--- src/rtl/hyperbus_pkg.sv ---
// Shared types for the HyperBus transaction arbiter: FSM states, the
// registered PHY segment descriptor and the chip-select decode helper.
package hyperbus_pkg;

  // Default geometry. The top-level parameters default to these values, and
  // seg_t is sized from them.
  localparam int unsigned HB_NUM_CHIPS      = 2;
  localparam int unsigned HB_ADDR_W         = 32;
  localparam int unsigned HB_CHIP_ADDR_BITS = 22;
  localparam int unsigned HB_LEN_W          = 16;

  typedef enum logic [1:0] {
    ST_IDLE,
    ST_SPLIT,
    ST_ISSUE,
    ST_WAIT
  } state_e;

  // One PHY segment exactly as presented on the phy_* outputs.
  typedef struct packed {
    logic                         write;
    logic [HB_CHIP_ADDR_BITS-1:0] addr;
    logic [HB_LEN_W-1:0]          len;
    logic [HB_NUM_CHIPS-1:0]      cs;
    logic                         last;
  } seg_t;

  // Decode a chip index into a one-hot chip select.
  function automatic logic [HB_NUM_CHIPS-1:0] chip_onehot(input logic [31:0] idx);
    chip_onehot = '0;
    for (int unsigned i = 0; i < HB_NUM_CHIPS; i++) begin
      if (idx == i) chip_onehot[i] = 1'b1;
    end
  endfunction

endpackage

--- src/rtl/hyperbus_seg_calc.sv ---
// Segment sizing for the current burst position: the chip index, the
// out-of-range abort decision and the segment length, which is the smallest
// of the remaining words, the configured burst cap and the words left before
// the end of the current chip.
module hyperbus_seg_calc #(
  parameter int unsigned NumChips     = 2,
  parameter int unsigned AddrWidth    = 32,
  parameter int unsigned ChipAddrBits = 22,
  parameter int unsigned LenWidth     = 16,
  parameter int unsigned IdxW         = 1
) (
  input  logic [AddrWidth-1:0] addr_i,
  input  logic [LenWidth-1:0]  rem_i,
  input  logic [LenWidth-1:0]  cfg_max_i,
  output logic [LenWidth-1:0]  seg_len_o,
  output logic [IdxW-1:0]      chip_idx_o,
  output logic                 abort_o,
  output logic                 last_o
);

  localparam int unsigned CmpW  = (ChipAddrBits > LenWidth) ? ChipAddrBits : LenWidth;
  localparam int unsigned HiLsb = ChipAddrBits + IdxW;
  localparam logic [IdxW:0] NumChipsW = (IdxW + 1)'(NumChips);

  logic [ChipAddrBits-1:0] bound_words;
  logic [CmpW-1:0]         min_w;
  logic                    unused_addr0;

  // The byte address LSB never affects word-granular sizing.
  assign unused_addr0 = addr_i[0];

  assign chip_idx_o = addr_i[ChipAddrBits +: IdxW];
  assign abort_o    = (|addr_i[AddrWidth-1:HiLsb]) || ({1'b0, chip_idx_o} >= NumChipsW);

  // Words left in this chip: 2^(ChipAddrBits-1) minus the word offset. The
  // result still fits in ChipAddrBits bits when the offset is zero.
  assign bound_words = {1'b1, {(ChipAddrBits-1){1'b0}}} - {1'b0, addr_i[ChipAddrBits-1:1]};

  // Minimum of remaining length, burst cap (0 = no cap) and chip boundary.
  always_comb begin
    // NOTE: blocking assignments in always_comb let each step refine the
    // running minimum in order, like a sequential program.
    min_w = CmpW'(rem_i);
    if ((cfg_max_i != '0) && (CmpW'(cfg_max_i) < min_w)) min_w = CmpW'(cfg_max_i);
    if (CmpW'(bound_words) < min_w) min_w = CmpW'(bound_words);
  end

  assign seg_len_o = min_w[LenWidth-1:0];
  assign last_o    = (seg_len_o == rem_i);

endmodule

--- src/rtl/hyperbus_trx_arbiter.sv ---
// Round-robin scheduler between AXI read and write bursts onto the single
// HyperBus PHY port. Each burst is cut into segments bounded by the burst
// cap and chip boundaries; one segment is in flight at a time.
module hyperbus_trx_arbiter
  import hyperbus_pkg::*;
#(
  parameter int unsigned NumChips     = HB_NUM_CHIPS,
  parameter int unsigned AddrWidth    = HB_ADDR_W,
  parameter int unsigned ChipAddrBits = HB_CHIP_ADDR_BITS,
  parameter int unsigned LenWidth     = HB_LEN_W
) (
  input  logic                    clk_i,
  input  logic                    rst_ni,
  input  logic                    rd_valid_i,
  output logic                    rd_ready_o,
  input  logic [AddrWidth-1:0]    rd_addr_i,
  input  logic [LenWidth-1:0]     rd_len_i,
  input  logic                    wr_valid_i,
  output logic                    wr_ready_o,
  input  logic [AddrWidth-1:0]    wr_addr_i,
  input  logic [LenWidth-1:0]     wr_len_i,
  input  logic [LenWidth-1:0]     cfg_max_burst_i,
  output logic                    phy_valid_o,
  input  logic                    phy_ready_i,
  output logic                    phy_write_o,
  output logic [ChipAddrBits-1:0] phy_addr_o,
  output logic [LenWidth-1:0]     phy_len_o,
  output logic [NumChips-1:0]     phy_cs_o,
  output logic                    phy_last_o,
  input  logic                    phy_done_i,
  output logic                    busy_o,
  output logic                    err_o
);

  localparam int unsigned IdxW = (NumChips > 1) ? $clog2(NumChips) : 1;

  state_e               state_q, state_d;
  logic                 last_wr_q, last_wr_d;   // 1 = write was granted last
  logic                 write_q, write_d;
  logic [AddrWidth-1:0] addr_q, addr_d;         // current byte address
  logic [LenWidth-1:0]  rem_q, rem_d;           // words still to issue
  logic [LenWidth-1:0]  cfg_q, cfg_d;           // burst cap captured at accept
  seg_t                 seg_q, seg_d;
  logic                 err_q, err_d;

  logic                 grant_rd, grant_wr;
  logic [AddrWidth-1:0] req_addr;
  logic [LenWidth-1:0]  req_len;
  logic [LenWidth-1:0]  calc_len;
  logic [IdxW-1:0]      calc_idx;
  logic                 calc_abort, calc_last;

  hyperbus_seg_calc #(
    .NumChips    (NumChips),
    .AddrWidth   (AddrWidth),
    .ChipAddrBits(ChipAddrBits),
    .LenWidth    (LenWidth),
    .IdxW        (IdxW)
  ) u_seg_calc (
    .addr_i    (addr_q),
    .rem_i     (rem_q),
    .cfg_max_i (cfg_q),
    .seg_len_o (calc_len),
    .chip_idx_o(calc_idx),
    .abort_o   (calc_abort),
    .last_o    (calc_last)
  );

  // Round-robin grant: on a tie the side not granted last wins. Only one
  // grant can be high, and only in IDLE.
  assign grant_rd = (state_q == ST_IDLE) && rd_valid_i && (!wr_valid_i || last_wr_q);
  assign grant_wr = (state_q == ST_IDLE) && wr_valid_i && !grant_rd;
  assign req_addr = grant_wr ? wr_addr_i : rd_addr_i;
  assign req_len  = grant_wr ? wr_len_i  : rd_len_i;

  // Next-state logic: accept, size, issue and retire segments.
  always_comb begin
    // NOTE: every signal written here gets a default first, so no path can
    // leave one unassigned and infer a latch.
    state_d   = state_q;
    last_wr_d = last_wr_q;
    write_d   = write_q;
    addr_d    = addr_q;
    rem_d     = rem_q;
    cfg_d     = cfg_q;
    seg_d     = seg_q;
    err_d     = 1'b0;
    unique case (state_q)
      ST_IDLE: begin
        if (grant_rd || grant_wr) begin
          last_wr_d = grant_wr;
          if (req_len == '0) begin
            err_d = 1'b1;
          end else begin
            write_d = grant_wr;
            addr_d  = req_addr;
            rem_d   = req_len;
            cfg_d   = cfg_max_burst_i;
            state_d = ST_SPLIT;
          end
        end
      end
      ST_SPLIT: begin
        if (calc_abort) begin
          err_d   = 1'b1;
          state_d = ST_IDLE;
        end else begin
          seg_d.write = write_q;
          seg_d.addr  = HB_CHIP_ADDR_BITS'({addr_q[ChipAddrBits-1:1], 1'b0});
          seg_d.len   = HB_LEN_W'(calc_len);
          seg_d.cs    = chip_onehot(32'(calc_idx));
          seg_d.last  = calc_last;
          state_d     = ST_ISSUE;
        end
      end
      ST_ISSUE: begin
        if (phy_ready_i) state_d = ST_WAIT;
      end
      ST_WAIT: begin
        if (phy_done_i) begin
          addr_d  = addr_q + AddrWidth'({seg_q.len[LenWidth-1:0], 1'b0});
          rem_d   = rem_q - seg_q.len[LenWidth-1:0];
          state_d = seg_q.last ? ST_IDLE : ST_SPLIT;
        end
      end
      default: state_d = ST_IDLE;
    endcase
  end

  // State registers; reset clears everything, including any in-flight segment.
  always_ff @(posedge clk_i or negedge rst_ni) begin
    // NOTE: non-blocking assignments so every register samples pre-edge values.
    if (!rst_ni) begin
      state_q   <= ST_IDLE;
      last_wr_q <= 1'b1;
      write_q   <= 1'b0;
      addr_q    <= '0;
      rem_q     <= '0;
      cfg_q     <= '0;
      seg_q     <= '0;
      err_q     <= 1'b0;
    end else begin
      state_q   <= state_d;
      last_wr_q <= last_wr_d;
      write_q   <= write_d;
      addr_q    <= addr_d;
      rem_q     <= rem_d;
      cfg_q     <= cfg_d;
      seg_q     <= seg_d;
      err_q     <= err_d;
    end
  end

  assign rd_ready_o  = grant_rd;
  assign wr_ready_o  = grant_wr;
  assign phy_valid_o = (state_q == ST_ISSUE);
  assign phy_write_o = seg_q.write;
  assign phy_addr_o  = seg_q.addr[ChipAddrBits-1:0];
  assign phy_len_o   = seg_q.len[LenWidth-1:0];
  assign phy_cs_o    = seg_q.cs[NumChips-1:0];
  assign phy_last_o  = seg_q.last;
  assign busy_o      = (state_q != ST_IDLE);
  assign err_o       = err_q;

endmodule

--- config.mk ---
export PLATFORM = ihp-sg13g2
export DESIGN_NAME = hyperbus_trx_arbiter
export DESIGN_NICKNAME = d
export VERILOG_FILES = /design/src/rtl/hyperbus_pkg.sv /design/src/rtl/hyperbus_seg_calc.sv /design/src/rtl/hyperbus_trx_arbiter.sv
export SDC_FILE = /design/constraint.sdc
export NUM_CORES = 1
export LEC_CHECK = 0
export BUFFER_PORTS_ARGS = -buffer_cell sg13g2_buf_2
export CAP_MARGIN = 0
export CORE_ASPECT_RATIO = 2
export CORE_MARGIN = 22
export CORE_UTILIZATION = 40
export DETAILED_ROUTE_END_ITERATION = 12
export GPL_TIMING_DRIVEN = 0
export PLACE_DENSITY = 0.67
export SLEW_MARGIN = 40
export SYNTH_ARGS = -nofsm -noshare
export SYNTH_HDL_FRONTEND = slang
export SYNTH_HIERARCHICAL = 1
export SYNTH_SLANG_ARGS = --single-unit
export TNS_END_PERCENT = 10
--- constraint.sdc ---
create_clock -name clk_i -period 3.5 [get_ports clk_i]
set_clock_uncertainty 0.2 [all_clocks]
set_input_delay 0.35 -clock clk_i [delete_from_list [all_inputs] [get_ports clk_i]]
set_output_delay 0.35 -clock clk_i [all_outputs]
set_load 0.02 [all_outputs]
==> results_dict.tcl, run 1 <==
set metrics [dict create \
    worst-setup-path-type "reg2reg" \
    wl_metal4_mm 8.416 \
    worstPathArrival_ns 3.31 \
    slew_violations 0 \
    rsz0062_at_grt "true" \
    hold_violations 0 \
    p_int_w 0.003230 \
    maxCapViolations 0 \
    clockBufferDepth 2 \
    std_cell_rows 76 \
    via_per_inst 7.280 \
    crit_chain "buf_2 > or2_1 > nor3_1 > nand4_1 > and4_1 > nand2b_1 > buf_4 > buf_1 > o21ai_1 > a21oi_1 > a21o_1 > a221oi_1 > o21ai_1 > buf_4 > buf_2 > nand2_2 > mux2_1 > and4_1 > mux2_1" \
    wl_metal2_mm 26.12 \
    layout_common_cells "buf_2 (189), o21ai_1 (148), buf_1 (137)" \
    port_buffers 161 \
    die_h_um 334.5 \
    setup_viol 0 \
    wl_metal3_mm 19.94 \
    critical_path.max_fanout 8 \
    taps 0 \
    pwr-share-seq_pct 43.2 \
    cpMaxStageDelayCell "nand4_1" \
    critical_path.max_stage_delay_ns 0.26 \
    gr-total-overflow 0 \
    clk_pin_slew_ns 0.03 \
    antenna_found_initial 0 \
    post-dp-hpwl_mm 45.73 \
    fp.dieArea_um2 63310 \
    drt_wl_total_mm 54.56 \
    grt_max_degree 17 \
    drc 0 \
    drtPass1Iterations 5 \
    nets 1591 \
    cts_buffers 17 \
    fmax_mhz 293.6 \
    yosysWarningCount 4 \
    hold_class "reg2reg" \
    area_delta_synth_final_pct 17.54 \
    synth_cells 1199 \
    insertion_delay_ns 0.23 \
    switching_power_w 0.001443 \
    cp-end-kind "register" \
    initial_core_util_pct 40.54 \
    startpoint_type "register" \
    drt_iter0_markers 1151 \
    finalSetupTns_ns 0 \
    coreArea_um2 41640 \
    power_density_nw_per_um2 235.6 \
    vias 10730 \
    drv_fanout 1 \
    grt_pass1_vias 9898 \
    syn_area_per_cell_um2 14.08 \
    avgRoutedWirePerCell_um 37.01 \
    final_common_cell "buf_2" \
    cts.sinks 109 \
    ant_nets 0 \
    setup_ws_ns 0.09373 \
    ioPinCount 165 \
    h-tree-depth 4 \
    track_usage_pct 11.42 \
    pwr-share-comb_pct 33.6 \
    tightestPinTransition_ns 0.4266 \
    p_sw_share_pct 30.87 \
    power.leakage_nw 1461 \
    dp_worst_setup_slack_ns -0.1647 \
    hold_buffers 0 \
    period_share_pct 97.32 \
    status "finished, violations left" \
    worstPathRequired_ns 3.41 \
    antenna_cells 0 \
    synth_nets 1317 \
    drive_gt1_share_pct 18.05 \
    ir_worst_vdd_mv 5.235 \
    power.share.clock_pct 23.1 \
    violations "fanout limit" \
    die_x_um 189.3 \
    cts_tree "built" \
    relSlewSlack_pct 82.99 \
    gp_congestion 0.6353 \
    grt_pass1_wl_mm 78.20 \
    root_buffer "buf_16" \
    fin_crit_ns 3.406 \
    fill_cells 2579 \
    synth_area_um2 16880 \
]
registers in the layout, indices dropped and copies added (netlist names):
register,cells
addr_q,31
phy_addr_o,21
cfg_q,16
phy_len_o,16
rem_q,16
phy_cs_o,2
state_q,2
err_o,1
last_wr_q,1
phy_last_o,1
phy_write_o,1
write_q,1
area by class of cell:
type	instances	area (µm²)	area share (%)
clock inverters	3	16.33	0.08230
inverters	72	393.7	1.984
tie cells	1	7.258	0.03658
multi-input cells	908	9908	49.94
plain buffers	109	1241	6.255
clock buffers	17	771.1	3.886
flip-flops and latches	109	5342	26.92
repair buffers	255	2163	10.90
final timing paths:
path | start | endpoint | slack, ns | depth (start not counted)
worst min register to register | write_q$_DFFE_PN0P_ | write_q$_DFFE_PN0P_ | 0.08 | 2
min in group asynchronous | rst_ni | rem_q[6]$_DFFE_PN0P_ | 0.32 | 2
worst min-delay path | write_q$_DFFE_PN0P_ | write_q$_DFFE_PN0P_ | 0.08 | 2
worst max-delay path | cfg_q[12]$_DFFE_PN0P_ | phy_last_o$_DFFE_PN0P_ | 0.09 | 19
max in group asynchronous | rst_ni | addr_q[22]$_DFFE_PN0P_ | 1.99 | 4
worst max register to register | cfg_q[12]$_DFFE_PN0P_ | phy_last_o$_DFFE_PN0P_ | 0.09 | 19
metal layers:
metal / vias to the layer above / share of wire, % / GRT usage, %
Metal5: - / 0.16 / 0
Metal4: 28 / 15 / 3.279
Metal3: 809 / 37 / 14.12
Metal2: 4981 / 48 / 30.63
Metal1: 4912 / - / -
worst max-delay path: cells and delay by family (launching register included):
kind	cells	cell delay (ns)
flops	1	0.18
buf+inv	5	0.72
simple gates	7	1.21
compound gates	5	0.68
mux	2	0.29
power groups by stage:
stage,Clock [W],Sequential (W),Combinational (W)
2_1_floorplan,0,0.00200,0.00102
3_3_place_gp,0,0.00207,0.00139
3_5_place_dp,0,0.00203,0.00152
4_1_cts,0.00110,0.00202,0.00153
5_1_grt,0.00114,0.00204,0.00169
6_report,0.00108,0.00202,0.00157
timing repair:
action	4_1_cts	5_1_grt
pin swaps	2	3
endpoints found under the setup margin	9	10
gates resized for setup	4	8
setup buffers	3	4
metrics by stage:
stage | hold WS (ns) | util [%] | total power, W | instance area (µm²) | instances
finish | 0.08185 | 47.65 | 0.004674 | 19840 | 1474
global placement | 0.07463 | 44.04 | 0.003454 | 18340 | 1360
global route | 0.06400 | 47.65 | 0.004870 | 19840 | 1474
floorplan | 0.06262 | - | 0.003023 | 16880 | 1199
detailed placement | 0.07765 | 45.56 | 0.003550 | 18970 | 1447
CTS | 0.06611 | 47.52 | 0.004644 | 19790 | 1470
(Power assumes the default switching activity.)
==> run 2, diff against run 1 <==
--- a/config.mk
+++ b/config.mk
@@ -13,6 +13,7 @@
 export DETAILED_ROUTE_END_ITERATION = 12
 export GPL_TIMING_DRIVEN = 0
 export PLACE_DENSITY = 0.67
+export RECOVER_POWER = 50
 export SLEW_MARGIN = 40
 export SYNTH_ARGS = -nofsm -noshare
 export SYNTH_HDL_FRONTEND = slang
==> run 2 against run 1 <==
The run still ends with fanout limit unresolved. Register-to-register slack about the same. First-iteration DRC count down 0.43%. Critical path depth unchanged. Clock-buffer cell count unchanged. Critical endpoint unchanged. Largest power group unchanged.
==> results_dict.tcl, run 2 (synthesized netlist as in run 1, its figures left out) <==
set metrics [dict create \
    rsz0062_at_grt "true" \
    std_cell_rows 76 \
    ioPinCount 165 \
    drc 0 \
    fin_crit_ns 3.410 \
    die_h_um 334.5 \
    drt_iter0_markers 1146 \
    worstPathRequired_ns 3.41 \
    grt_pass1_vias 9898 \
    gp_congestion 0.6353 \
    critical_path.max_stage_delay_ns 0.27 \
    fin_util_pct 47.46 \
    layout_common_cells "buf_1 (180), o21ai_1 (148), buf_2 (146)" \
    final_common_cell "buf_1" \
    grt.metal3_usage_pct 14.12 \
    cp-end-kind "register" \
    avgRoutedWirePerCell_um 36.92 \
    slew_violations 0 \
    regArea_um2 5342 \
    tightestPinTransition_ns 0.4239 \
    grtUsagemetal2_pct 30.63 \
    startpoint_type "register" \
    finalSetupTns_ns 0 \
    min-delay-start "write_q$_DFFE_PN0P_" \
    use_metal4_pct 3.279 \
    clk_pin_slew_ns 0.03 \
    insertion_delay_ns 0.23 \
    crit_chain "buf_2 > or2_1 > nor3_1 > nand4_1 > and4_1 > nand2b_1 > buf_4 > buf_1 > o21ai_1 > a21oi_1 > a21o_1 > a221oi_1 > o21ai_1 > buf_4 > buf_2 > nand2_2 > mux2_1 > and4_1 > mux2_1" \
    drt_wl_total_mm 54.42 \
    hold_class "reg2reg" \
    grt_pass1_wl_mm 78.20 \
    coreArea_um2 41640 \
    taps 0 \
    fp.dieArea_um2 63310 \
    largest_register "addr_q" \
    drtPass1Iterations 5 \
    rr_startpoint "cfg_q[12]$_DFFE_PN0P_" \
    r2r_slack_ns 0.09 \
    hold_buffers 0 \
    cts_buffers 17 \
    grt_max_degree 17 \
    period_share_pct 97.43 \
    nets 1591 \
    fill_cells 2602 \
    crit_family "simple AND/OR/NAND/NOR gates" \
    port_buffers 161 \
    cp_num_buf_inv 5 \
    worstPathArrival_ns 3.32 \
    die_x_um 189.3 \
    violations "fanout limit" \
    vias 10720 \
    power_density_nw_per_um2 236.5 \
    r2r_end "phy_last_o$_DFFE_PN0P_" \
    ant_nets 0 \
    gr-total-overflow 0 \
    multiInputGateArea_um2 9908 \
    antenna_found_initial 0 \
    status "finished, violations left" \
    cts.sinks 109 \
    min_to "write_q$_DFFE_PN0P_" \
    largest_reg_flops 31 \
    hold_violations 0 \
    post-dp-hpwl_mm 45.73 \
    h-tree-depth 4 \
    antenna_cells 0 \
    root_buffer "buf_16" \
    grt_busiest_layer "Metal2" \
    cts_tree "built" \
    drv_fanout 1 \
    power.leakage_nw 1460 \
    clockBufferDepth 2 \
    track_usage_pct 11.42 \
    area_delta_synth_final_pct 17.08 \
    worstHoldPathCells 2 \
    initial_core_util_pct 40.54 \
    setup_viol 0 \
    via_per_inst 7.270 \
    ir_worst_vdd_mv 4.084 \
    relSlewSlack_pct 83.09 \
    cpMaxStageDelayCell "nand4_1" \
    fmax_mhz 293.2 \
    drive_gt1_share_pct 15.13 \
    r2r_cells 19 \
    worst-setup-path-type "reg2reg" \
    critical_path.max_fanout 8 \
    maxCapViolations 0 \
    crit_path_start "cfg_q[12]$_DFFE_PN0P_" \
]
[run 2: per-layer routing]
metal   routed length, µm  vias to the layer above
Metal3              19870                      793
Metal4               8241                       28
Metal1                  -                     4908
Metal5                112                        -
Metal2              26200                     4987
[run 2: timing repair]
action	4_1_cts	5_1_grt
endpoints found under the hold margin	0	0
endpoints found under the setup margin	9	10
setup buffers	3	4
pin swaps	2	3
gates resized for setup	4	8
[run 2: where the power goes]
part | switching (W) | internal, W | total, W
registers | 0.000141 | 0.00188 | 0.00202
clock network | 0.000376 | 0.000704 | 0.00108
logic | 0.000927 | 0.000643 | 0.00157
total | 0.00144 | 0.00323 | 0.00467
[run 2: area by class of cell]
type / count / share of cell area, %
tie cells: 1 / 0.03672
inverters: 72 / 1.992
plain buffers: 109 / 6.279
repair buffers: 255 / 10.55
multi-input cells: 908 / 50.13
flip-flops and latches: 109 / 27.03
clock buffers: 17 / 3.902
clock inverters: 3 / 0.08262
[run 2: worst reg2reg max path, delay by kind of cell, from the launching register on]
kind,cells,stage delay (ns)
buf+inv,5,0.72
compound gates,5,0.66
mux,2,0.30
simple gates,7,1.23
flops,1,0.18
[run 2: how the worst max path moves through the flow]
stage	to	depth (start not counted)
2_1_floorplan	phy_last_o$_DFFE_PN0P_	17
3_3_place_gp	phy_last_o$_DFFE_PN0P_	17
3_5_place_dp	phy_last_o$_DFFE_PN0P_	20
4_1_cts	phy_last_o$_DFFE_PN0P_	20
5_1_grt	phy_last_o$_DFFE_PN0P_	19
6_report	phy_last_o$_DFFE_PN0P_	19
[run 2: per-stage QoR]
step           setup WS [ns]  total power, W  hold slack (ns)  cells  cell area (µm²)
2_1_floorplan          1.015        0.003023          0.06262   1199            16880
3_3_place_gp          0.3349        0.003454          0.07463   1360            18340
3_5_place_dp         -0.1647        0.003550          0.07765   1447            18970
4_1_cts              0.01085        0.004644          0.06611   1470            19790
5_1_grt             -0.04199        0.004868          0.06400   1474            19760
6_report             0.08986        0.004673          0.08323   1474            19760
==> run 3, diff against run 2 <==
--- a/config.mk
+++ b/config.mk
@@ -7,11 +7,11 @@
 export LEC_CHECK = 0
 export BUFFER_PORTS_ARGS = -buffer_cell sg13g2_buf_2
 export CAP_MARGIN = 0
-export CORE_ASPECT_RATIO = 2
 export CORE_MARGIN = 22
 export CORE_UTILIZATION = 40
 export DETAILED_ROUTE_END_ITERATION = 12
 export GPL_TIMING_DRIVEN = 0
+export MAX_ROUTING_LAYER = Metal4
 export PLACE_DENSITY = 0.67
 export RECOVER_POWER = 50
 export SLEW_MARGIN = 40
==> run 3 against run 2 <==
The run still ends with fanout limit unresolved. Clock power hardly changed. Sequential share of layout area grew 0.077 points. Final cell count shrank 0.41%. Register-to-register slack improved by 0.07 ns. Die area decreased by 1.7%. Core utilization decreased by 0.35 points. Combinational power decreased by 3%. First-iteration DRC count fell by 29%. Critical path depth rose by 2. Sequential cell count stayed put.
==> results_dict.tcl, run 3 (synthesized netlist as in run 1, its figures left out) <==
set metrics [dict create \
    avgRoutedWirePerCell_um 35.16 \
    layout_common_cells "buf_1 (172), buf_2 (148), o21ai_1 (148)" \
    grt_max_degree 17 \
    drt_wl_total_mm 51.61 \
    critical_path.max_fanout 8 \
    area_delta_synth_final_pct 16.75 \
    r2r_slack_ns 0.16 \
    design_area_um2 19710 \
    wl_metal3_mm 23.89 \
    fin_crit_ns 3.340 \
    regArea_um2 5342 \
    root_buffer "buf_8" \
    drt_iter0_markers 809 \
    initial_core_util_pct 40.35 \
    ir_worst_vdd_mv 3.703 \
    drive_gt1_share_pct 15.46 \
    power.leakage_nw 1484 \
    drc 0 \
    port_buffers 161 \
    fmax_mhz 299.4 \
    dpl_cell_area_um2 18970 \
    status "finished, violations left" \
    r2r_end "phy_len_o[5]$_DFFE_PN0P_" \
    grt_pass1_wl_mm 75.59 \
    ioPinCount 165 \
    die_h_um 249.4 \
    cp-end-kind "register" \
    drv_fanout 1 \
    largest_register "addr_q" \
    gp_congestion 0.7369 \
    setup_viol 0 \
    power_density_nw_per_um2 234.5 \
    drtPass1Iterations 5 \
    worstPathArrival_ns 3.31 \
    antenna_cells 0 \
    post-dp-hpwl_mm 42.79 \
    fill_cells 2578 \
    nets 1585 \
    maxCapViolations 0 \
    antenna_found_initial 0 \
    cts_buffers 17 \
    clockBufferDepth 2 \
    cp-endpoint "phy_len_o[5]$_DFFE_PN0P_" \
    taps 0 \
    cts.sinks 109 \
    die_x_um 249.4 \
    worstPathRequired_ns 3.47 \
    largest_reg_flops 31 \
    r2r_cells 21 \
    grt_pass1_vias 10190 \
    hold_slack_ns 0.03783 \
    vias 10270 \
    rsz0062_at_grt "false" \
    via_per_inst 6.997 \
    gr-total-overflow 0 \
    track_usage_pct 15.15 \
    startpoint_type "register" \
    cts_tree "built" \
    h-tree-depth 4 \
    clk_pin_slew_ns 0.03 \
    coreArea_um2 41840 \
    wl_metal4_mm 3.358 \
    std_cell_rows 54 \
    relSlewSlack_pct 84.67 \
    rr_startpoint "rem_q[2]$_DFFE_PN0P_" \
    ant_nets 0 \
    worst-setup-path-type "reg2reg" \
    wl_metal2_mm 24.36 \
    crit_path_start "rem_q[2]$_DFFE_PN0P_" \
    multiInputGateArea_um2 9914 \
    fp.dieArea_um2 62220 \
    violations "fanout limit" \
    tightestPinTransition_ns 0.3843 \
    insertion_delay_ns 0.31 \
    period_share_pct 95.42 \
    hold_violations 0 \
    slew_violations 0 \
    final_common_cell "buf_1" \
    hold_class "in2reg" \
]
run 3: cell count changes in the layout (fill, tap and decap cells not counted), sizes merged:
cell / before / now
buf: 381 / 375
run 3: what timing repair did:
item / CTS / global route
endpoints found under the setup margin: 2 / 9
hold buffers: 0 / 0
gates resized for setup: 3 / 9
pin swaps: 0 / 2
setup buffers: 0 / 1
gates cloned: 0 / 0
run 3: layer usage:
metal | global-route usage (%) | part of all wire (%)
Metal2 | 26.06 | 47
Metal3 | 17.96 | 46
Metal4 | 0.6370 | 6.5
Metal5 | - | 0
run 3: how the worst min path moves through the flow:
stage | startpoint | to | slack [ns] | cells after the start
2_1_floorplan | write_q$_DFFE_PN0P_ | write_q$_DFFE_PN0P_ | 0.06 | 2
3_3_place_gp | write_q$_DFFE_PN0P_ | write_q$_DFFE_PN0P_ | 0.08 | 2
3_5_place_dp | write_q$_DFFE_PN0P_ | write_q$_DFFE_PN0P_ | 0.08 | 2
4_1_cts | cfg_max_burst_i[10] | cfg_q[10]$_DFFE_PN0P_ | 0.003 | 2
5_1_grt | cfg_max_burst_i[3] | cfg_q[3]$_DFFE_PN0P_ | 0.007 | 2
6_report | cfg_max_burst_i[10] | cfg_q[10]$_DFFE_PN0P_ | 0.04 | 2
run 3: worst max-delay path, stage by stage, from the launching register on:
cell	delay, ns
dfrbpq_1	0.23
buf_2	0.16
nand2b_1	0.13
o21ai_1	0.11
a221oi_1	0.09
or3_1	0.20
a21o_1	0.13
buf_2	0.09
nand2_1	0.07
buf_4	0.11
buf_2	0.16
mux2_1	0.22
a221oi_1	0.17
o21ai_1	0.12
a221oi_1	0.19
buf_4	0.16
nor2_2	0.10
buf_8	0.11
buf_2	0.13
a21oi_1	0.12
nand2_1	0.11
o21ai_1	0.06
run 3: through the flow:
stage / cells / util (%) / setup slack [ns] / TNS (ns) / total power (W)
3_3_place_gp: 1360 / 43.84 / 0.4580 / 0 / 0.003420
2_1_floorplan: 1199 / - / 1.015 / 0 / 0.003023
4_1_cts: 1467 / 47.19 / 0.005010 / 0 / 0.004584
5_1_grt: 1468 / 47.11 / 0.01535 / 0 / 0.004823
3_5_place_dp: 1447 / 45.35 / -0.06506 / -0.06787 / 0.003507
6_report: 1468 / 47.11 / 0.1604 / 0 / 0.004622
run 3: area by class of cell:
class	count	area share (%)
buffer	109	6.297
clock buffer	17	3.802
clock inverter	3	0.08286
inverter	72	1.998
multi-input combinational	908	50.30
sequential	109	27.10
tie	1	0.03683
timing repair buffer	249	10.38
run 3: report_power, final:
group	switching (W)	total (W)	internal [W]
sequential	0.000149	0.00203	0.00188
clock	0.000384	0.00107	0.000688
combinational	0.000882	0.00152	0.000638
total	0.00141	0.00462	0.00321
